This design was run with a modified .lib file in place of the original IHP SG13G2 PDK's. Gate delays, capacitances and power were changed (see the excerpt below), so these are not the results of the original IHP SG13G2. The PDK's .lef, .gds and wire RC files are unchanged.

File: config.mk
export PLATFORM = ihp-sg13g2
export DESIGN_NAME = input_demux_bbm
export DESIGN_NICKNAME = d
export VERILOG_FILES = /design/src/rtl/mux_pkg.sv /design/src/rtl/bbm_guard_timer.sv /design/src/rtl/input_demux_bbm.sv
export SDC_FILE = /design/constraint.sdc
export NUM_CORES = 1
export LEC_CHECK = 0
export BUFFER_PORTS_ARGS = -buffer_cell sg13g2_buf_2
export CAP_MARGIN = 20
export CORE_UTILIZATION = 40
export CTS_BUF_LIST = sg13g2_buf_4 sg13g2_buf_8
export DETAILED_ROUTE_END_ITERATION = 12
export LIB_FILES = /design/modified/sg13g2_stdcell_typ_1p20V_25C.lib
export PLACE_DENSITY = 0.65
export SLEW_MARGIN = 20
export SYNTH_ARGS = -nofsm -noshare
export SYNTH_HDL_FRONTEND = slang
export SYNTH_SLANG_ARGS = --single-unit
File: constraint.sdc
create_clock -name clk -period 1.7 [get_ports clk]
set_input_delay 0.17 -clock clk [delete_from_list [all_inputs] [get_ports clk]]
set_output_delay 0.17 -clock clk [all_outputs]
set_load 0.02 [all_outputs]
File: src/rtl/mux_pkg.sv
// rtl/mux_pkg.sv - shared widths, FSM states and select decode for the bytebeat input demux.
package mux_pkg;

  localparam int IN_W      = 19;
  localparam int OUT_W     = 8;
  localparam int N_DESIGNS = 3;

  localparam logic [1:0] IDX_NONE = 2'd3;

  typedef enum logic [1:0] {
    ST_IDLE,
    ST_GUARD,
    ST_ACTIVE
  } state_e;

  function automatic logic [N_DESIGNS-1:0] onehot3(input logic [1:0] idx);
    logic [N_DESIGNS-1:0] oh;
    case (idx)
      2'd0:    oh = 3'b001;
      2'd1:    oh = 3'b010;
      2'd2:    oh = 3'b100;
      default: oh = 3'b000;
    endcase
    return oh;
  endfunction

endpackage

File: src/rtl/bbm_guard_timer.sv
// rtl/bbm_guard_timer.sv - loadable down-counter timing the all-off interval between designs.
module bbm_guard_timer #(
  parameter int CNT_W = 4
) (
  input  logic             clk,
  input  logic             rst,
  input  logic             load,
  input  logic [CNT_W-1:0] load_val,
  output logic             done
);

  logic [CNT_W-1:0] cnt_q;
  logic [CNT_W-1:0] cnt_d;

  // Saturates at zero so done stays asserted while no guard is running.
  always_comb begin
    cnt_d = cnt_q;
    if (load) begin
      cnt_d = load_val;
    end else if (cnt_q != '0) begin
      cnt_d = cnt_q - 1'b1;
    end
  end

  always_ff @(posedge clk) begin
    if (rst) begin
      cnt_q <= '0;
    end else begin
      cnt_q <= cnt_d;
    end
  end

  assign done = (cnt_q == '0);

endmodule

File: src/rtl/input_demux_bbm.sv
// rtl/input_demux_bbm.sv - registered 1-to-3 input demux with break-before-make switching.
module input_demux_bbm
  import mux_pkg::*;
#(
  parameter int IN_W  = mux_pkg::IN_W,
  parameter int GUARD = 4
) (
  input  logic            clk,
  input  logic            rst,
  input  logic            req_valid,
  input  logic [1:0]      req_idx,
  output logic            req_ready,
  input  logic [IN_W-1:0] input_bus,
  output logic [IN_W-1:0] input_a,
  output logic [IN_W-1:0] input_b,
  output logic [IN_W-1:0] input_c,
  output logic [2:0]      sel,
  output logic            busy
);

  localparam logic [3:0] GUARD_LOAD = 4'(GUARD - 1);

  state_e          state_q, state_d;
  logic [1:0]      cur_idx_q, cur_idx_d;
  logic [1:0]      tgt_idx_q, tgt_idx_d;
  logic [2:0]      sel_q, sel_d;
  logic [IN_W-1:0] input_a_q, input_a_d;
  logic [IN_W-1:0] input_b_q, input_b_d;
  logic [IN_W-1:0] input_c_q, input_c_d;
  logic            busy_q, busy_d;

  logic accept;
  logic tmr_load;
  logic tmr_done;

  assign req_ready = (state_q != ST_GUARD);
  assign accept    = req_valid && req_ready;

  bbm_guard_timer #(
    .CNT_W(4)
  ) u_guard_timer (
    .clk     (clk),
    .rst     (rst),
    .load    (tmr_load),
    .load_val(GUARD_LOAD),
    .done    (tmr_done)
  );

  // sel_d is the select that will be visible next cycle; the data path keys off it so
  // the selected output and sel always switch on the same edge.
  always_comb begin
    state_d   = state_q;
    cur_idx_d = cur_idx_q;
    tgt_idx_d = tgt_idx_q;
    sel_d     = sel_q;
    tmr_load  = 1'b0;

    case (state_q)
      ST_IDLE: begin
        sel_d = 3'b000;
        if (accept && (req_idx != cur_idx_q)) begin
          state_d   = ST_GUARD;
          tgt_idx_d = req_idx;
          tmr_load  = 1'b1;
        end
      end
      ST_ACTIVE: begin
        sel_d = onehot3(cur_idx_q);
        if (accept && (req_idx != cur_idx_q)) begin
          state_d   = ST_GUARD;
          tgt_idx_d = req_idx;
          tmr_load  = 1'b1;
          sel_d     = 3'b000;
        end
      end
      ST_GUARD: begin
        sel_d = 3'b000;
        if (tmr_done) begin
          if (tgt_idx_q == IDX_NONE) begin
            state_d   = ST_IDLE;
            cur_idx_d = IDX_NONE;
          end else begin
            state_d   = ST_ACTIVE;
            cur_idx_d = tgt_idx_q;
            sel_d     = onehot3(tgt_idx_q);
          end
        end
      end
      default: begin
        state_d   = ST_IDLE;
        cur_idx_d = IDX_NONE;
        sel_d     = 3'b000;
      end
    endcase

    input_a_d = sel_d[0] ? input_bus : '0;
    input_b_d = sel_d[1] ? input_bus : '0;
    input_c_d = sel_d[2] ? input_bus : '0;
    busy_d    = (state_d == ST_GUARD);
  end

  always_ff @(posedge clk) begin
    if (rst) begin
      state_q   <= ST_IDLE;
      cur_idx_q <= IDX_NONE;
      tgt_idx_q <= IDX_NONE;
      sel_q     <= 3'b000;
      input_a_q <= '0;
      input_b_q <= '0;
      input_c_q <= '0;
      busy_q    <= 1'b0;
    end else begin
      state_q   <= state_d;
      cur_idx_q <= cur_idx_d;
      tgt_idx_q <= tgt_idx_d;
      sel_q     <= sel_d;
      input_a_q <= input_a_d;
      input_b_q <= input_b_d;
      input_c_q <= input_c_d;
      busy_q    <= busy_d;
    end
  end

  assign sel     = sel_q;
  assign input_a = input_a_q;
  assign input_b = input_b_q;
  assign input_c = input_c_q;
  assign busy    = busy_q;

endmodule

File: ihp-sg13g2_excerpts/config.mk
# Excerpt of ihp-sg13g2/config.mk
# The design's config.mk overrides what is set with ?=.
export DONT_USE_CELLS += \
sg13g2_lgcp_1 \
sg13g2_sighold \
sg13g2_slgcp_1 \
sg13g2_dfrbp_2
export IO_PLACER_V ?= Metal2
export IO_PLACER_H ?= Metal3
export MIN_ROUTING_LAYER    ?= Metal2
export MAX_ROUTING_LAYER    ?= Metal5
File: ihp-sg13g2_excerpts/tech.lef
# Excerpt of ihp-sg13g2/lef/sg13g2_tech.lef
LAYER Metal2
  TYPE ROUTING ;
  DIRECTION VERTICAL ;
  PITCH 0.48 ;
  WIDTH 0.20 ;
END Metal2
LAYER Metal3
  TYPE ROUTING ;
  DIRECTION HORIZONTAL ;
  PITCH 0.42 ;
  WIDTH 0.20 ;
END Metal3
LAYER Metal4
  TYPE ROUTING ;
  DIRECTION VERTICAL ;
  PITCH 0.48 ;
  WIDTH 0.20 ;
END Metal4
LAYER Metal5
  TYPE ROUTING ;
  DIRECTION HORIZONTAL ;
  PITCH 0.42 ;
  WIDTH 0.20 ;
END Metal5
# Excerpt of ihp-sg13g2/lef/sg13g2_stdcell.lef
SITE CoreSite
  CLASS CORE ;
  SIZE 0.48 BY 3.78 ;
END CoreSite
File: ihp-sg13g2_excerpts/setRC.tcl
# Excerpt of ihp-sg13g2/setRC.tcl
# Resistance in kohm and capacitance in pF, per um of wire. Final timing uses extracted values instead.
set_layer_rc -layer Metal2 -resistance 2.53519E-03 -capacitance 1.69121E-04
set_layer_rc -layer Metal3 -resistance 1.54329E-03 -capacitance 1.82832E-04
set_layer_rc -layer Metal4 -resistance 6.31424E-04 -capacitance 1.66454E-04
set_layer_rc -layer Metal5 -resistance 6.84051E-04 -capacitance 8.57431E-05
set_wire_rc -signal -resistance 2.07259E-03 -capacitance 1.73072E-04
set_wire_rc -clock -resistance 2.48603E-03 -capacitance 1.44812E-04
File: ihp-sg13g2_excerpts/modified/cells.lib
/* Modified .lib (not the original IHP SG13G2 values) */
/* Excerpt of the modified library that the flow read. Cells: for some kinds of gate, the type with
   the most total area after synthesis of run 1. It also covers part of the worst setup path after
   synthesis of run 1. Delay tables are given for some arcs of that path, cut to the rows and
   columns near its slews and loads. Of an arc's conditions, only those that set its delay on the
   path are kept. The other tables are samples, cut to their first index points. Other cells,
   attributes and tables are omitted. */
/* /design/modified/sg13g2_stdcell_typ_1p20V_25C.lib (modified) */
library (sg13g2_stdcell_typ_1p20V_25C) {
  delay_model : table_lookup;
  capacitive_load_unit (1,pf);
  leakage_power_unit : "1pW";
  time_unit : "1ns";
  voltage_unit : "1V";
  nom_voltage : 1.2;
  power_lut_template (POWER_7x7ds1) {
    variable_1 : input_transition_time;
    variable_2 : total_output_net_capacitance;
  }
  lu_table_template (TIMING_DELAY_7x7ds1) {
    variable_1 : input_net_transition;
    variable_2 : total_output_net_capacitance;
  }
  power_lut_template (passive_POWER_7x1ds1) {
    variable_1 : input_transition_time;
  }
  cell (sg13g2_a22oi_1) {
    area : 10.8486;
    cell_leakage_power : 112.481;
    pin (Y) {
      direction : "output";
      function : "!((A1*A2)+(B1*B2))";
      timing () {
        related_pin : "B1";
        timing_sense : negative_unate;
        timing_type : combinational;
        when : "(A1 * !A2)";
        cell_fall (TIMING_DELAY_7x7ds1) {
          index_1 ("0.0966, 0.174");
          index_2 ("0.001, 0.0234, 0.039");
          values ( \
            "0.10607, 0.276733, 0.382136", \
            "0.131622, 0.32821, 0.438532" \
          );
        }
      }
    }
    pin (A1) {
      direction : "input";
      capacitance : 0.00229667;
    }
    pin (A2) {
      direction : "input";
      capacitance : 0.00229081;
    }
    pin (B1) {
      direction : "input";
      capacitance : 0.00224802;
    }
    pin (B2) {
      direction : "input";
      capacitance : 0.00223139;
    }
  }
  cell (sg13g2_buf_4) {
    area : 14.5152;
    cell_leakage_power : 280.004;
    pin (X) {
      direction : "output";
      function : "A";
      timing () {
        related_pin : "A";
        timing_sense : positive_unate;
        timing_type : combinational;
        cell_fall (TIMING_DELAY_7x7ds1) {
          index_1 ("0.0186, 0.0966, 0.174");
          index_2 ("0.001, 0.0936");
          values ( \
            "0.0949158, 0.192502", \
            "0.151765, 0.250884", \
            "0.189278, 0.291568" \
          );
        }
      }
    }
    pin (A) {
      direction : "input";
      capacitance : 0.00336896;
    }
  }
  cell (sg13g2_dfrbpq_1) {
    area : 48.9888;
    cell_leakage_power : 648.355;
    pin (Q) {
      direction : "output";
      function : "IQ";
      timing () {
        related_pin : "CLK";
        timing_sense : non_unate;
        timing_type : rising_edge;
        cell_rise (TIMING_DELAY_7x7ds1) {
          index_1 ("0.0186, 0.0966");
          index_2 ("0.001, 0.0234, 0.039, 0.0648");
          values ( \
            "0.15006, 0.212694, 0.254277, 0.323272", \
            "0.186128, 0.249314, 0.291009, 0.35966" \
          );
        }
      }
    }
    pin (CLK) {
      direction : "input";
      capacitance : 0.00199417;
      internal_power () {
        rise_power (passive_POWER_7x1ds1) {
          index_1 ("0.0186, 0.0966");
          values ( \
            "0.0143608, 0.0138587" \
          );
        }
      }
    }
    pin (D) {
      direction : "input";
      capacitance : 0.00102213;
    }
    pin (RESET_B) {
      direction : "input";
      capacitance : 0.0036624;
    }
    ff (IQ,IQN) {
      clear : "RESET_B'";
      clocked_on : "CLK";
      next_state : "D";
    }
  }
  cell (sg13g2_inv_1) {
    area : 5.4432;
    cell_leakage_power : 52.9227;
    pin (Y) {
      direction : "output";
      function : "!(A)";
      timing () {
        related_pin : "A";
        timing_sense : negative_unate;
        timing_type : combinational;
        cell_rise (TIMING_DELAY_7x7ds1) {
          index_1 ("0.0186, 0.0966");
          index_2 ("0.001, 0.0234");
          values ( \
            "0.0252946, 0.104423", \
            "0.0489951, 0.156676" \
          );
        }
      }
    }
    pin (A) {
      direction : "input";
      capacitance : 0.00249468;
    }
  }
  cell (sg13g2_nand2b_1) {
    area : 9.072;
    cell_leakage_power : 93.8911;
    pin (Y) {
      direction : "output";
      function : "!(!A_N*B)";
      timing () {
        related_pin : "B";
        timing_sense : negative_unate;
        timing_type : combinational;
        cell_fall (TIMING_DELAY_7x7ds1) {
          index_1 ("0.0966, 0.174, 0.3294");
          index_2 ("0.001, 0.0234, 0.039, 0.0648");
          values ( \
            "0.0825783, 0.226754, 0.314343, 0.457481", \
            "0.101825, 0.268422, 0.360376, 0.505521", \
            "0.12691, 0.33719, 0.440412, 0.595723" \
          );
        }
      }
      internal_power () {
        related_pin : "B";
        rise_power (POWER_7x7ds1) {
          index_1 ("0.0186, 0.0966, 0.174");
          index_2 ("0.001, 0.0234");
          values ( \
            "0.00307599, 0.00330652", \
            "0.00285817, 0.00310793", \
            "0.00305449, 0.00301709" \
          );
        }
      }
    }
    pin (A_N) {
      direction : "input";
      capacitance : 0.00244398;
    }
    pin (B) {
      direction : "input";
      capacitance : 0.00329765;
    }
  }
  cell (sg13g2_nor2_1) {
    area : 7.2576;
    cell_leakage_power : 58.0465;
    pin (Y) {
      direction : "output";
      function : "!(A+B)";
      timing () {
        related_pin : "A";
        timing_sense : negative_unate;
        timing_type : combinational;
        cell_rise (TIMING_DELAY_7x7ds1) {
          index_1 ("0.0186, 0.0966, 0.174");
          index_2 ("0.001, 0.0234");
          values ( \
            "0.0411089, 0.169459", \
            "0.0642984, 0.199959", \
            "0.0768986, 0.226572" \
          );
        }
      }
      internal_power () {
        related_pin : "B";
        rise_power (POWER_7x7ds1) {
          index_1 ("0.0186, 0.0966");
          index_2 ("0.001, 0.0234");
          values ( \
            "0.00315613, 0.00374646", \
            "0.00303827, 0.00338857" \
          );
        }
      }
    }
    pin (A) {
      direction : "input";
      capacitance : 0.0026758;
    }
    pin (B) {
      direction : "input";
      capacitance : 0.00256877;
    }
  }
  cell (sg13g2_o21ai_1) {
    area : 9.072;
    cell_leakage_power : 113.976;
    pin (Y) {
      direction : "output";
      function : "!((A1+A2)*B1)";
      timing () {
        related_pin : "A1";
        timing_sense : negative_unate;
        timing_type : combinational;
        cell_rise (TIMING_DELAY_7x7ds1) {
          index_1 ("0.0186, 0.0966");
          index_2 ("0.001, 0.0234, 0.039");
          values ( \
            "0.0815466, 0.272825, 0.4038", \
            "0.116325, 0.312359, 0.44368" \
          );
        }
      }
    }
    pin (A1) {
      direction : "input";
      capacitance : 0.00316926;
    }
    pin (A2) {
      direction : "input";
      capacitance : 0.00314016;
    }
    pin (B1) {
      direction : "input";
      capacitance : 0.00301705;
    }
  }
  cell (sg13g2_or2_1) {
    area : 9.072;
    cell_leakage_power : 111.448;
    pin (X) {
      direction : "output";
      function : "(A+B)";
      timing () {
        related_pin : "A";
        timing_sense : positive_unate;
        timing_type : combinational;
        cell_rise (TIMING_DELAY_7x7ds1) {
          index_1 ("0.0186, 0.0966, 0.174");
          index_2 ("0.001, 0.0234, 0.039");
          values ( \
            "0.0501664, 0.108883, 0.147539", \
            "0.0832421, 0.142425, 0.181127", \
            "0.104572, 0.164529, 0.203195" \
          );
        }
      }
    }
    pin (A) {
      direction : "input";
      capacitance : 0.00251812;
    }
    pin (B) {
      direction : "input";
      capacitance : 0.00234306;
    }
  }
  cell (sg13g2_tiehi) {
    area : 7.2576;
    cell_leakage_power : 56.9048;
    pin (L_HI) {
      direction : "output";
      function : "1";
    }
  }
  cell (sg13g2_xor2_1) {
    area : 14.5152;
    cell_leakage_power : 131.22;
    pin (X) {
      direction : "output";
      function : "(A^B)";
      timing () {
        related_pin : "A";
        timing_sense : non_unate;
        timing_type : combinational;
        cell_rise (TIMING_DELAY_7x7ds1) {
          index_1 ("0.0186, 0.0966, 0.174");
          index_2 ("0.001, 0.0234");
          values ( \
            "0.0687097, 0.22308", \
            "0.102187, 0.261807", \
            "0.122674, 0.294407" \
          );
        }
      }
    }
    pin (A) {
      direction : "input";
      capacitance : 0.00568782;
    }
    pin (B) {
      direction : "input";
      capacitance : 0.00508425;
    }
  }
}
The following results are with the modified .lib, not the original.
* Yosys cells after proc, flatten, opt, wreduce, memory -nomap -nowiden
Cells that the tools add are included.
** Storage, ports and cells
- Flip-flop bits (word level) :: 71
- Input port bits :: 24
- Output and inout port bits :: 62
- Logic and storage cells :: 58
** Operators by class
- $add $sub $neg :: 1
- Equal/unequal tests :: 11
- Multiplexer cells :: 17
- Bitwise operators :: 4
- Reductions and logical operators :: 15
** Operators by type and width (number)
- 3-bit case mux with 3 select lines :: 2
- 2-bit 2-to-1 mux :: 7
- 2-bit OR reduction :: 5
- 3-bit 2-to-1 mux :: 3
- 2-bit by 1-bit equality test with 1-bit output (second input constant) :: 4
- 2-bit equality test (second input constant) :: 4
- 2-bit case mux with 2 select lines :: 2
- 2-bit logical NOT :: 3
- 3-bit case mux with 2 select lines :: 1
- 4-bit logical NOT :: 1
- 1-bit NOT :: 4
- 2-bit AND reduction :: 2
- 4-bit nonzero test :: 1
- 4-bit by 1-bit subtractor with 4-bit output (second input constant) :: 1
- 1-bit logical AND :: 2
- 1-bit 2-to-1 mux :: 2
- 2-bit by 1-bit != test with 1-bit output (second input constant) :: 1
- 2-bit != test :: 1
- 2-bit != test (second input constant) :: 1
- 2-bit nonzero test :: 1

* Longest topological paths before layout
Gate-level depths: netlist of run 1.
- Depth in word-level cells :: 7
- Mapped depth :: 5
- Mapped depth without buffers :: 4

* Cells and area by module
From an unflattened synthesis of run 1, not the netlist that was laid out.
** Unflattened totals
- Cells, all modules :: 224
- Area total of the unflattened synthesis :: 4826.2 sq um
** By module, submodules not included
- input_demux_bbm :: times used 1, cells each 199, area each 4405.3 sq um, seq. area each 3233.3 sq um
- bbm_guard_timer :: times used 1, cells each 25, area each 420.9 sq um, seq. area each 196.0 sq um

* Least setup slack after synthesis of run 1
Ideal clock, no wire load.
- Kind :: flip-flop to flip-flop
- From :: register state_q[0]
- To :: register input_c_q[10], in the netlist input_c[10]
- Library setup time :: 0.117 ns
- Arrival time :: 1.018 ns
- Required time :: 1.583 ns
- Setup slack :: 0.565 ns
- Stages on the path, launching flop included :: 6
- Buffers on the path :: 1
- Clock period less this slack :: 1.135 ns
- Path through :: dfrbpq_1 -> nand2b_1 -> nor2b_2 -> a22oi_1 -> buf_4 -> nor2_1
** On the way
- Word-level cells in the longest chain between the ends :: 7
- Elaborated cells on any way between the ends :: 9
** RTL lines
- from (decl) :: line input_demux_bbm.sv:23 : state_e state_q, state_d;
- from (signal assigned) :: line input_demux_bbm.sv:113 : state_q <= state_d;
- 2-bit by 1-bit != test with 1-bit output :: line input_demux_bbm.sv:36 : assign req_ready = (state_q != ST_GUARD);
- via req_ready :: line input_demux_bbm.sv:12 : output logic req_ready,
- 1-bit logical AND :: line input_demux_bbm.sv:37 : assign accept = req_valid && req_ready;
- 1-bit logical AND :: line input_demux_bbm.sv:69 : if (accept && (req_idx != cur_idx_q)) begin
- 3-bit 2-to-1 mux :: line input_demux_bbm.sv:69
- 3-bit case mux with 2 select lines :: line input_demux_bbm.sv:58 : case (state_q)
- 1-bit NOT (no line)
- 2-bit OR reduction (no line)
- to (signal assigned) :: line input_demux_bbm.sv:119 : input_c_q <= input_c_d;
- to (decl) :: line input_demux_bbm.sv:29 : logic [IN_W-1:0] input_c_q, input_c_d;
The timed path passes the listed nets, and every way through them passes these cells.
A chain may end at the register's enable or synchronous reset.

* Final worst setup path of run 1
- From :: register u_guard_timer.cnt_q[1]
- To :: register input_c_q[2], in the netlist input_c[2]
** On the way
- Word-level cells in the longest chain between the ends :: 5
** RTL lines
- from (decl) :: line bbm_guard_timer.sv:12 : logic [CNT_W-1:0] cnt_q;
- from (signal assigned) :: line bbm_guard_timer.sv:29 : cnt_q <= cnt_d;
- 4-bit logical NOT :: line bbm_guard_timer.sv:33 : assign done = (cnt_q == '0);
- 3-bit 2-to-1 mux :: line input_demux_bbm.sv:78 : if (tmr_done) begin
- 3-bit case mux with 2 select lines :: line input_demux_bbm.sv:58
- 1-bit NOT (no line)
- 2-bit OR reduction (no line)
Every way passes these cells.

* The excerpt's cells in the synthesized netlist of run 1
** Instances and area
- dfrbpq_1 :: number 70, area 3429.2 sq um
- nor2_1 :: number 68, area 493.5 sq um
- nand2b_1 :: number 21, area 190.5 sq um
- buf_4 :: number 6, area 87.1 sq um
- a22oi_1 :: number 6, area 65.1 sq um
- o21ai_1 :: number 7, area 63.5 sq um
- inv_1 :: number 6, area 32.7 sq um
- xor2_1 :: number 2, area 29.0 sq um
- or2_1 :: number 2, area 18.1 sq um
- tiehi :: number 1, area 7.3 sq um
- types not in the excerpt (10) :: number 26, area 250.4 sq um
- all cells :: number 215, area 4666.4 sq um

* Slew, load and delay along the worst setup path after synthesis of run 1
Ideal clock, no wire load.
** Launch
- Kind :: flip-flop to flip-flop
- Launch clock arrival :: 0.0000 ns
** Arc by arc
- dfrbpq_1 :: timing arc CLK -> Q, edge in and out rise -> rise, input transition 0.0000 ns, fanout 6, output load 0.0343 pF, cell delay 0.2330 ns, arrival at the output 0.2330 ns
- nand2b_1 :: timing arc B -> Y, edge in and out rise -> fall, input transition 0.1409 ns, fanout 3, output load 0.0274 pF, cell delay 0.2736 ns, arrival at the output 0.5066 ns
- nor2b_2 :: timing arc A -> Y, edge in and out fall -> rise, input transition 0.2352 ns, fanout 6, output load 0.0137 pF, cell delay 0.1182 ns, arrival at the output 0.6247 ns
- a22oi_1 :: timing arc B1 -> Y, edge in and out rise -> fall, input transition 0.1038 ns, fanout 2, output load 0.0064 pF, cell delay 0.1506 ns, arrival at the output 0.7753 ns
- buf_4 :: timing arc A -> X, edge in and out fall -> fall, input transition 0.1160 ns, fanout 10, output load 0.0270 pF, cell delay 0.1892 ns, arrival at the output 0.9645 ns
- nor2_1 :: timing arc A -> Y, edge in and out fall -> rise, input transition 0.0584 ns, fanout 1, output load 0.0010 pF, cell delay 0.0530 ns, arrival at the output 1.0175 ns
** At the end point
- Arrival time :: 1.0175 ns
- Required time :: 1.5827 ns
- Setup slack :: 0.5652 ns

The following results are with the modified .lib, not the original.
==> summary.md, run 1 <==
| Metric | Value |
|---|---|
| Status | `complete, but fails checks` |
| Violated checks | `fanout limit` |
| DP Wirelength | `6680 um` |
| DR WL Metal3 | `3420 um` |
| Synth cell types | `20` |
| Routed vias/inst | `4.50` |
| ANT nets after route | `0` |
| Mapped Avg Cell Area | `21.7 sq um` |
| Final core occ | `59.6%` |
| Drt first pass iters | `4` |
| DR WL Metal4 | `55 um` |
| Total track usage | `6.37%` |
| CP endpoint kind | `flip-flop` |
| Max Clk Rate | `683 MHz` |
| Data required time of the worst path | `2.10 ns` |
| Critical path's slowest cell | `buf_1` |
| Initial Util | `41.0%` |
| Startpoint types | `flip-flop` |
| Cell Area, Synth | `0.00467 sq mm` |
| Slack of the critical path | `0.237 ns` |
| Ant diodes | `0` |
| Fill cells | `590` |
| Seq. cell area | `0.00343 sq mm` |
| Sequential-to-total area share from yosys stat | `73.5%` |
| #FFs+latches synth | `70` |
| Setup TNS | `0 ns` |
| WL per Instance | `21.3 um` |
| Share of layout cells above drive strength 1 | `25.7%` |
| CTS clk-pin slew, worst paths | `0.05 ns` |
| DIE WIDTH | `143 um` |
| Crit-path most repeated cell | `buf_1` |
| Initial antenna violation count | `0` |
| Worst VDD drop | `3.64 mV` |
| Wire length on Metal2 | `5550 um` |
| Die area | `0.0205 sq mm` |
| Hold Path Class | `in -> reg` |
| Placeable Area | `0.0114 sq mm` |
| CTS tree | `done` |
| Layout Cells excl Fill | `424` |
| WL final | `9020 um` |
| Max-fanout violation count | `1` |
| Area Overhead vs Synth | `45.3%` |
| Synth Instances | `215` |
| Largest net degree at the start of global routing | `17` |
| CTS Buf Count | `17` |
| Crit share post-route | `86.1%` |
| Pre-CTS setup slack | `0.110 ns` |
| Placed cells | `372` |
| I/O Buffers | `85` |
| Cell breakdown of the critical path | `nor4_2 -> nor2b_2 -> a22oi_1 -> buf_1 -> buf_1 -> nor2_1` |
| Crit path time final | `1.46 ns` |
| Max Slew Vio Count | `0` |
| Die Ht | `143 um` |
| Root Driver | `buf_4` |
| Max cap viols | `0` |
| CTS resizes | `0` |
| CTS sink count | `70` |
| Routability cong. | `0.473` |
| Leakage | `0.326 uW` |
| Worst-margin pin slew | `0.450 ns` |
| Vias in the first global route | `2050` |
| Via Count | `1908` |
| Worst hold slack | `0.0421 ns` |
| DRT iter0 DRCs | `97` |
| Max H-tree Level | `4` |
| Slew HR | `82.1%` |
| WP data arrival | `1.86 ns` |
| Clock tree buffer depth | `2` |
| IO Count | `86` |
| Final hold violation count | `0` |
| Num rows | `28` |
| Tap cells | `0` |
| RSZ-0062 raised after global routing | `false` |
| Pwr Density | `672 mW/mm^2` |
| Maximum fanout along the worst path | `8` |
| DRC errors left | `0` |
| Clock Latency Late Sink | `0.52 ns` |
| Critical path's largest stage delay | `0.26 ns` |
| Setup CP Type | `reg -> reg` |
| Multi-input gate area | `0.00108 sq mm` |
| Skew final | `0.00562 ns` |
| Yosys warns | `1` |
| Nets | `440` |
| First-pass GRT wire length | `13900 um` |
| Remaining Overflow, GRT | `0` |
| Final setup viols | `0` |
## per-layer routing
metal | vias up | share of wire [%] | global-route usage (%)
Metal5 | - | 0 | 0
Metal2 | 814 | 62 | 17.5
Metal3 | 15 | 38 | 8.99
Metal4 | 0 | 0.61 | 0
Metal1 | 1079 | - | -
## kinds of logic (layout without fill, tap and decap cells)
| group | Yosys count | after routing | synth area share (%) |
|---|---|---|---|
| compound gates | 17 | 17 | 3.53 |
| xor+xnor | 3 | 3 | 0.933 |
| buf+inv | 16 | 156 | 3.19 |
| flops | 70 | 70 | 73.5 |
| other cells | 1 | 70 | 0.156 |
| simple gates | 108 | 108 | 18.7 |
## layout make-up
type / instances / area share [%]
Tie cell: 70 / 7.49
Sequential cell: 70 / 50.6
Timing Repair Buffer: 123 / 18.9
Clock buffer: 17 / 5.78
Multi-Input combinational cell: 128 / 15.9
Clock inverter: 10 / 0.803
Inverter: 6 / 0.482
## synth_stat cells
| library cell | n | area, sq um |
|---|---|---|
| nor4_2 | 1 | 21.8 |
| xor2_1 | 2 | 29.0 |
| buf_1 | 4 | 29.0 |
| dfrbpq_1 | 70 | 3430 |
| nand2_1 | 2 | 14.5 |
| buf_4 | 6 | 87.1 |
| nor4_1 | 2 | 21.8 |
| nor2b_2 | 1 | 12.7 |
| nor2_1 | 68 | 494 |
| xnor2_1 | 1 | 14.5 |
| a22oi_1 | 6 | 65.1 |
| o21ai_1 | 7 | 63.5 |
| nand2b_1 | 21 | 191 |
| tiehi | 1 | 7.26 |
| nor3_1 | 6 | 54.4 |
| a21oi_1 | 4 | 36.3 |
| nand3_1 | 1 | 9.07 |
| or2_1 | 2 | 18.1 |
| nor2b_1 | 4 | 36.3 |
| inv_1 | 6 | 32.7 |
## critical path: cells and delay by family, from the launching register on
family          cells  cell delay, ns
flops               1            0.20
simple gates        3            0.52
compound gates      1            0.17
buf+inv             2            0.45
## worst paths after layout
check / startpoint / end / slack (ns) / depth (start not counted)
worst min-delay path: req_valid / u_guard_timer.cnt_q[2] / 0.04 / 4
worst min register to register: u_guard_timer.cnt_q[3] / u_guard_timer.cnt_q[3] / 0.32 / 2
worst max-delay path: u_guard_timer.cnt_q[1] / input_c[2] / 0.24 / 6
worst max register to register: u_guard_timer.cnt_q[1] / input_c[2] / 0.24 / 6
## stage by stage
step,power [uW],instance area (sq um)
2_1_floorplan,3050,5170
3_3_place_gp,3100,5950
3_5_place_dp,3110,5950
4_1_cts,4580,6760
5_1_grt,4680,6780
6_report,4560,6780
## sequential cells by signal (all words and copies together) (netlist names)
signal,flops
state_q,2
sel,3
input_b,19
input_c,19
cur_idx_q,2
u_guard_timer.cnt_q,4
input_a,19
tgt_idx_q,2
## layout by cell type, fill, tap and decap left out, types with 4 or more instances in the layout
| cell | n |
|---|---|
| a21oi_1 | 4 |
| a22oi_1 | 6 |
| buf_1 | 11 |
| buf_2 | 88 |
| buf_8 | 18 |
| dfrbpq_1 | 70 |
| dlygate4sd3_1 | 22 |
| inv_1 | 16 |
| nand2b_1 | 21 |
| nor2_1 | 68 |
| nor2b_1 | 4 |
| nor3_1 | 6 |
| o21ai_1 | 7 |
| tiehi | 70 |
## power breakdown
group | switching [uW] | internal (uW)
Clock | 384 | 1070
Sequential | 11.2 | 2900
Combinational | 76.6 | 121
## what timing repair did
| item | CTS | global route |
|---|---|---|
| hold buffers | 22 | 0 |
| setup endpoints to repair | 0 | 16 |
| hold endpoints to repair | 60 | 0 |
| setup buffers | 0 | 3 |
Note: power is estimated with default switching activity, not from simulation.
==> inputs of run 2 (changes only) <==
- ABC_AREA: not set -> 1
- CAP_MARGIN: 20 -> not set
- PLACE_DENSITY: 0.65 -> 0.64
The following results are with the modified .lib, not the original.
==> summary.md, run 2 <==
| Metric | Value |
|---|---|
| Setup TNS | `0 ns` |
| Maximum fanout along the worst path | `8` |
| Initial antenna violation count | `0` |
| DRT iter0 DRCs | `93` |
| Synth area leaders | `dfrbpq_1, nor3_2, nor2_1` |
| WL per Instance | `21.4 um` |
| DRC errors left | `0` |
| Final setup viols | `0` |
| Slack of the critical path | `0.330 ns` |
| Clock Latency Late Sink | `0.52 ns` |
| DIE WIDTH | `150 um` |
| Total track usage | `6.08%` |
| Drt first pass iters | `4` |
| Post-CTS setup buffer count | `0` |
| WL final | `9540 um` |
| CP delay by family, top | `buffers and inverters` |
| Max Clk Rate | `730 MHz` |
| Worst VDD drop | `4.07 mV` |
| Remaining Overflow, GRT | `0` |
| Num rows | `29` |
| Most frequent cells in the layout | `buf_2, dfrbpq_1, tiehi, nor3_2, inv_1` |
| Pre-CTS setup slack | `0.352 ns` |
| CTS sink count | `70` |
| Flop pwr share | `62.4%` |
| Min-delay src | `req_valid` |
| WP data arrival | `1.77 ns` |
| Internal power | `4210 uW` |
| Initial Util | `42.1%` |
| Leakage | `0.357 uW` |
| CP endpoint kind | `flip-flop` |
| Critical R2R Capture | `input_c[8]` |
| IO Count | `86` |
| Max Slew Vio Count | `0` |
| CTS clk-pin slew, worst paths | `0.05 ns` |
| Share of layout cells above drive strength 1 | `39.0%` |
| Largest net degree at the start of global routing | `17` |
| Hold Path Stages | `7` |
| Die Ht | `150 um` |
| Psw | `583 uW` |
| Skew final | `0.00733 ns` |
| Max H-tree Level | `4` |
| Mapped Avg Cell Area | `22.2 sq um` |
| Cell breakdown of the critical path | `dlygate4sd3_1 -> buf_2 -> inv_1 -> nor2_1 -> nor2_1 -> nor2_2 -> nor2b_2 -> nor3_1 -> nor2_2 -> buf_1 -> nor3_1` |
| Worst hold slack | `0.0574 ns` |
| Crit path time final | `1.37 ns` |
| Max cap viols | `0` |
| Sequential-to-total area share from yosys stat | `65.1%` |
| Clock tree buffer depth | `2` |
| Critical path's slowest cell | `dlygate4sd3_1` |
| Synth top area share | `65.1%` |
| ANT nets after route | `0` |
| Comb power frac | `7.2%` |
| Largest area contributor in the netlist | `dfrbpq_1` |
| Routed vias/inst | `4.53` |
| Data required time of the worst path | `2.10 ns` |
| I/O Buffers | `85` |
| CTS Buf Count | `17` |
| Worst-margin pin slew | `0.334 ns` |
| First-pass GRT wire length | `14600 um` |
| Tap cells | `0` |
| Pwr Density | `653 mW/mm^2` |
| Vias in the first global route | `2140` |
| Worst Hold Endpoint | `tgt_idx_q[0]` |
| Power share of the clock group | `30.4%` |
| Final core occ | `58.7%` |
| R2r setup slk | `0.42 ns` |
| CTS tree | `done` |
| Count leader, synth | `dfrbpq_1` |
| DP Wirelength | `7340 um` |
| Synth cell types | `20` |
| Switching portion of total power | `12.2%` |
| Worst Path Buf+Inv | `4` |
| Area Overhead vs Synth | `39.5%` |
| Setup CP Type | `in -> reg` |
| Nets | `462` |
| Worst reg-to-reg path cell count | `8` |
| Root Driver | `buf_4` |
| Status | `complete, but fails checks` |
| Most used DFF post-synth | `dfrbpq_1` |
| Reg-to-Reg Start | `state_q[0]` |
| Synth top cells by count | `dfrbpq_1, nor3_2, inv_1` |
| Most common cell after layout, fill and taps aside | `buf_2` |
| Crit share post-route | `80.6%` |
| Yosys warns | `1` |
| Hold Path Class | `in -> reg` |
| Critical path's largest stage delay | `0.54 ns` |
| Startpoint types | `input pin` |
| Final hold violation count | `0` |
| Via Count | `2019` |
| Placeable Area | `0.0125 sq mm` |
| Ant diodes | `0` |
| Max-fanout violation count | `1` |
| Routability cong. | `0.464` |
| Slew HR | `86.7%` |
| #FFs+latches synth | `70` |
| Die area | `0.0224 sq mm` |
| Synth Instances | `237` |
| Violated checks | `fanout limit` |
| Cell Area, Synth | `0.00527 sq mm` |
| RSZ-0062 raised after global routing | `false` |
[run 2: cell types whose count changed after synthesis, sizes merged, moves of 4 or more]
cell,before,now
nand2b,21,0
nor2,68,33
nor2b,5,1
o21ai,7,3
nand2,2,9
a22oi,6,0
inv,6,32
nor3,6,64
buf,10,14
[run 2: layout make-up]
| class | instances | area [sq um] |
|---|---|---|
| Tie cell | 70 | 508 |
| Clock buffer | 17 | 392 |
| Inverter | 32 | 187 |
| Fill cell | 676 | 5180 |
| Clock inverter | 10 | 54.4 |
| Sequential cell | 70 | 3430 |
| Multi-Input combinational cell | 120 | 1440 |
| Timing Repair Buffer | 127 | 1330 |
[run 2: power groups by stage]
| stage | combinational [uW] | sequential (uW) | clock (uW) |
|---|---|---|---|
| after floorplan | 211 | 3040 | 0 |
| after global placement | 300 | 3040 | 0 |
| after detailed placement | 303 | 3040 | 0 |
| after CTS | 346 | 2990 | 1480 |
| after global routing | 382 | 3000 | 1570 |
| final | 345 | 3000 | 1460 |
[run 2: how the worst max path moves through the flow]
stage,startpoint,end,slack [ns],cells after the start
after global placement,req_idx[0],input_c[16],0.37,10
final,req_idx[0],input_c[8],0.33,11
after floorplan,state_q[0],input_a[0],0.65,9
after CTS,req_idx[0],input_c[8],0.32,11
after global routing,req_idx[0],input_c[8],0.20,11
after detailed placement,req_idx[0],input_c[16],0.35,10
[run 2: cell families after synthesis]
logic type / count (synthesis) / share of synthesized area (%)
compound gates: 6 / 1.03
xor+xnor: 2 / 0.551
buf+inv: 46 / 7.34
flops: 70 / 65.1
other cells: 1 / 0.138
simple gates: 112 / 25.8
[run 2: metal layers]
layer,routed length (um),up-vias,track usage [%]
Metal4,28,0,0
Metal3,4050,12,9.18
Metal1,-,1161,-
Metal5,0,-,0
Metal2,5460,846,15.9
[run 2: stage by stage]
stage          instance area (sq um)  std cells  power (uW)
3_5_place_dp                    6540        397        3350
3_3_place_gp                    6540        397        3340
5_1_grt                         7350        446        4940
2_1_floorplan                   5770        306        3260
4_1_cts                         7350        446        4820
6_report                        7350        446        4800
[run 2: worst register-to-register path, stage delays in order, from the launching register on]
cell	delay, ns
dfrbpq_1	0.21
inv_4	0.05
nor2_2	0.05
nor2_1	0.07
nor2b_2	0.14
nor3_1	0.05
nor2_2	0.15
buf_1	0.36
nor3_1	0.07
[run 2: repair_timing]
item,4_1_cts,5_1_grt
setup endpoints to repair,0,0
hold buffers,22,0
resized for setup,0,0
hold endpoints to repair,60,0
==> inputs of run 3 (changes only) <==
- clock period: 1.7 -> 1.3 ns (I/O delays scaled with it)
The following results are with the modified .lib, not the original.
==> summary.md, run 3 (synthesis results as in run 2) <==
| Metric | Value |
|---|---|
| Status | `complete, but fails checks` |
| Violated checks | `fanout limit` |
| Flop pwr share | `62.3%` |
| Worst hold slack | `0.0321 ns` |
| Routability cong. | `0.462` |
| Max cap viols | `0` |
| ANT nets after route | `0` |
| WP data arrival | `1.61 ns` |
| Die Ht | `150 um` |
| Startpoint types | `input pin` |
| Share of layout cells above drive strength 1 | `39.9%` |
| Hold Path Class | `in -> reg` |
| CTS clk-pin slew, worst paths | `0.06 ns` |
| Remaining Overflow, GRT | `0` |
| Most frequent cells in the layout | `buf_2, dfrbpq_1, tiehi, nor3_2, inv_1` |
| Ant diodes | `0` |
| Pwr Density | `847 mW/mm^2` |
| Setup CP Type | `in -> reg` |
| First-pass GRT wire length | `14600 um` |
| Worst Path Buf+Inv | `4` |
| Tap cells | `0` |
| Drt first pass iters | `4` |
| Max H-tree Level | `4` |
| Root Driver | `buf_4` |
| Via Count | `2074` |
| WL per Instance | `21.1 um` |
| CTS tree | `done` |
| Comb power frac | `7.5%` |
| Area Overhead vs Synth | `40.9%` |
| Critical path's slowest cell | `dlygate4sd3_1` |
| Initial Util | `42.1%` |
| Skew final | `0.00453 ns` |
| Power share of the clock group | `30.2%` |
| WL final | `9460 um` |
| Routed vias/inst | `4.62` |
| Cell breakdown of the critical path | `dlygate4sd3_1 -> buf_2 -> inv_1 -> nor2_1 -> nor2_1 -> nor2_2 -> nor2b_2 -> nor3_1 -> nor2_2 -> buf_2 -> nor3_2` |
| Max-fanout violation count | `1` |
| Internal power | `5530 uW` |
| IO Count | `86` |
| CTS sink count | `70` |
| Nets | `465` |
| Largest net degree at the start of global routing | `17` |
| Clock Latency Late Sink | `0.51 ns` |
| Switching portion of total power | `12.1%` |
| Psw | `759 uW` |
| Critical path's largest stage delay | `0.54 ns` |
| DRC errors left | `0` |
| Die area | `0.0224 sq mm` |
| Vias in the first global route | `2208` |
| Total track usage | `5.96%` |
| DP Wirelength | `7280 um` |
| Initial antenna violation count | `0` |
| DIE WIDTH | `150 um` |
| RSZ-0062 raised after global routing | `false` |
| Data required time of the worst path | `1.70 ns` |
| Worst VDD drop | `5.18 mV` |
| Crit share post-route | `93.2%` |
| CP delay by family, top | `buffers and inverters` |
| Post-CTS setup buffer count | `0` |
| CP endpoint kind | `flip-flop` |
| Max Clk Rate | `826 MHz` |
| Worst-margin pin slew | `0.304 ns` |
| DRT iter0 DRCs | `77` |
| Slew HR | `87.9%` |
| I/O Buffers | `85` |
| Most common cell after layout, fill and taps aside | `buf_2` |
| CTS Buf Count | `17` |
| Clock tree buffer depth | `2` |
| Final hold violation count | `0` |
| Maximum fanout along the worst path | `7` |
| Final setup viols | `0` |
| Crit path time final | `1.21 ns` |
| Setup TNS | `0 ns` |
| Num rows | `29` |
| Leakage | `0.358 uW` |
| Placeable Area | `0.0125 sq mm` |
| Max Slew Vio Count | `0` |
==> run 3: timing repair <==
| item | CTS | global route |
|---|---|---|
| endpoints found under the setup margin | 0 | 8 |
| hold buffers | 22 | 0 |
| hold endpoints to repair | 59 | 0 |
| resized for setup | 0 | 2 |
==> run 3: final cells by class <==
type / instances / area (sq um)
fillers: 647 / 5100
flip-flops and latches: 70 / 3430
clock buffers: 17 / 392
inverters: 32 / 187
repair buffers: 130 / 1410
tie cells: 70 / 508
clock inverters: 10 / 54.4
multi-input cells: 120 / 1440
==> run 3: worst min-delay path, cell delays in order <==
cell and delay [ns]:
buf_2 0.08, inv_1 0.04, nor2_1 0.04, inv_1 0.05
nor3_2 0.07, nor2_1 0.06, nor2_1 0.03
==> run 3: path summary, 6_finish.rpt <==
kind	endpoint	slack (ns)	startpoint	cells past startpoint
worst min register to register	u_guard_timer.cnt_q[3]	0.34	u_guard_timer.cnt_q[3]	2
worst max register to register	input_b[14]	0.13	state_q[0]	8
worst min-delay path	state_q[0]	0.03	req_valid	7
worst max-delay path	input_b[14]	0.09	req_idx[0]	11
==> run 3: metal layers <==
layer | GRT usage (%) | vias up | wire length (um)
Metal5 | 0 | - | 0
Metal4 | 0 | 0 | 85
Metal3 | 9.51 | 19 | 4150
Metal2 | 14.9 | 888 | 5220
Metal1 | - | 1167 | -
==> run 3: power by group through the flow <==
stage	logic [uW]	registers (uW)	clock network, uW
4_1_cts	469	3910	1940
3_3_place_gp	412	3980	0
6_report	470	3920	1900
3_5_place_dp	413	3980	0
2_1_floorplan	276	3980	0
5_1_grt	521	3920	2050
==> run 3: metrics by stage <==
| stage | setup WS [ns] | util, % | cells | area, sq um | total power, uW |
|---|---|---|---|---|---|
| after global routing | 0.00272 | 59.3 | 449 | 7420 | 6480 |
| after floorplan | 0.252 | - | 306 | 5770 | 4260 |
| after CTS | 0.0690 | 59.2 | 449 | 7420 | 6330 |
| final | 0.0886 | 59.3 | 449 | 7420 | 6290 |
| after global placement | 0.130 | 52.8 | 400 | 6610 | 4390 |
| after detailed placement | 0.112 | 52.8 | 400 | 6610 | 4390 |
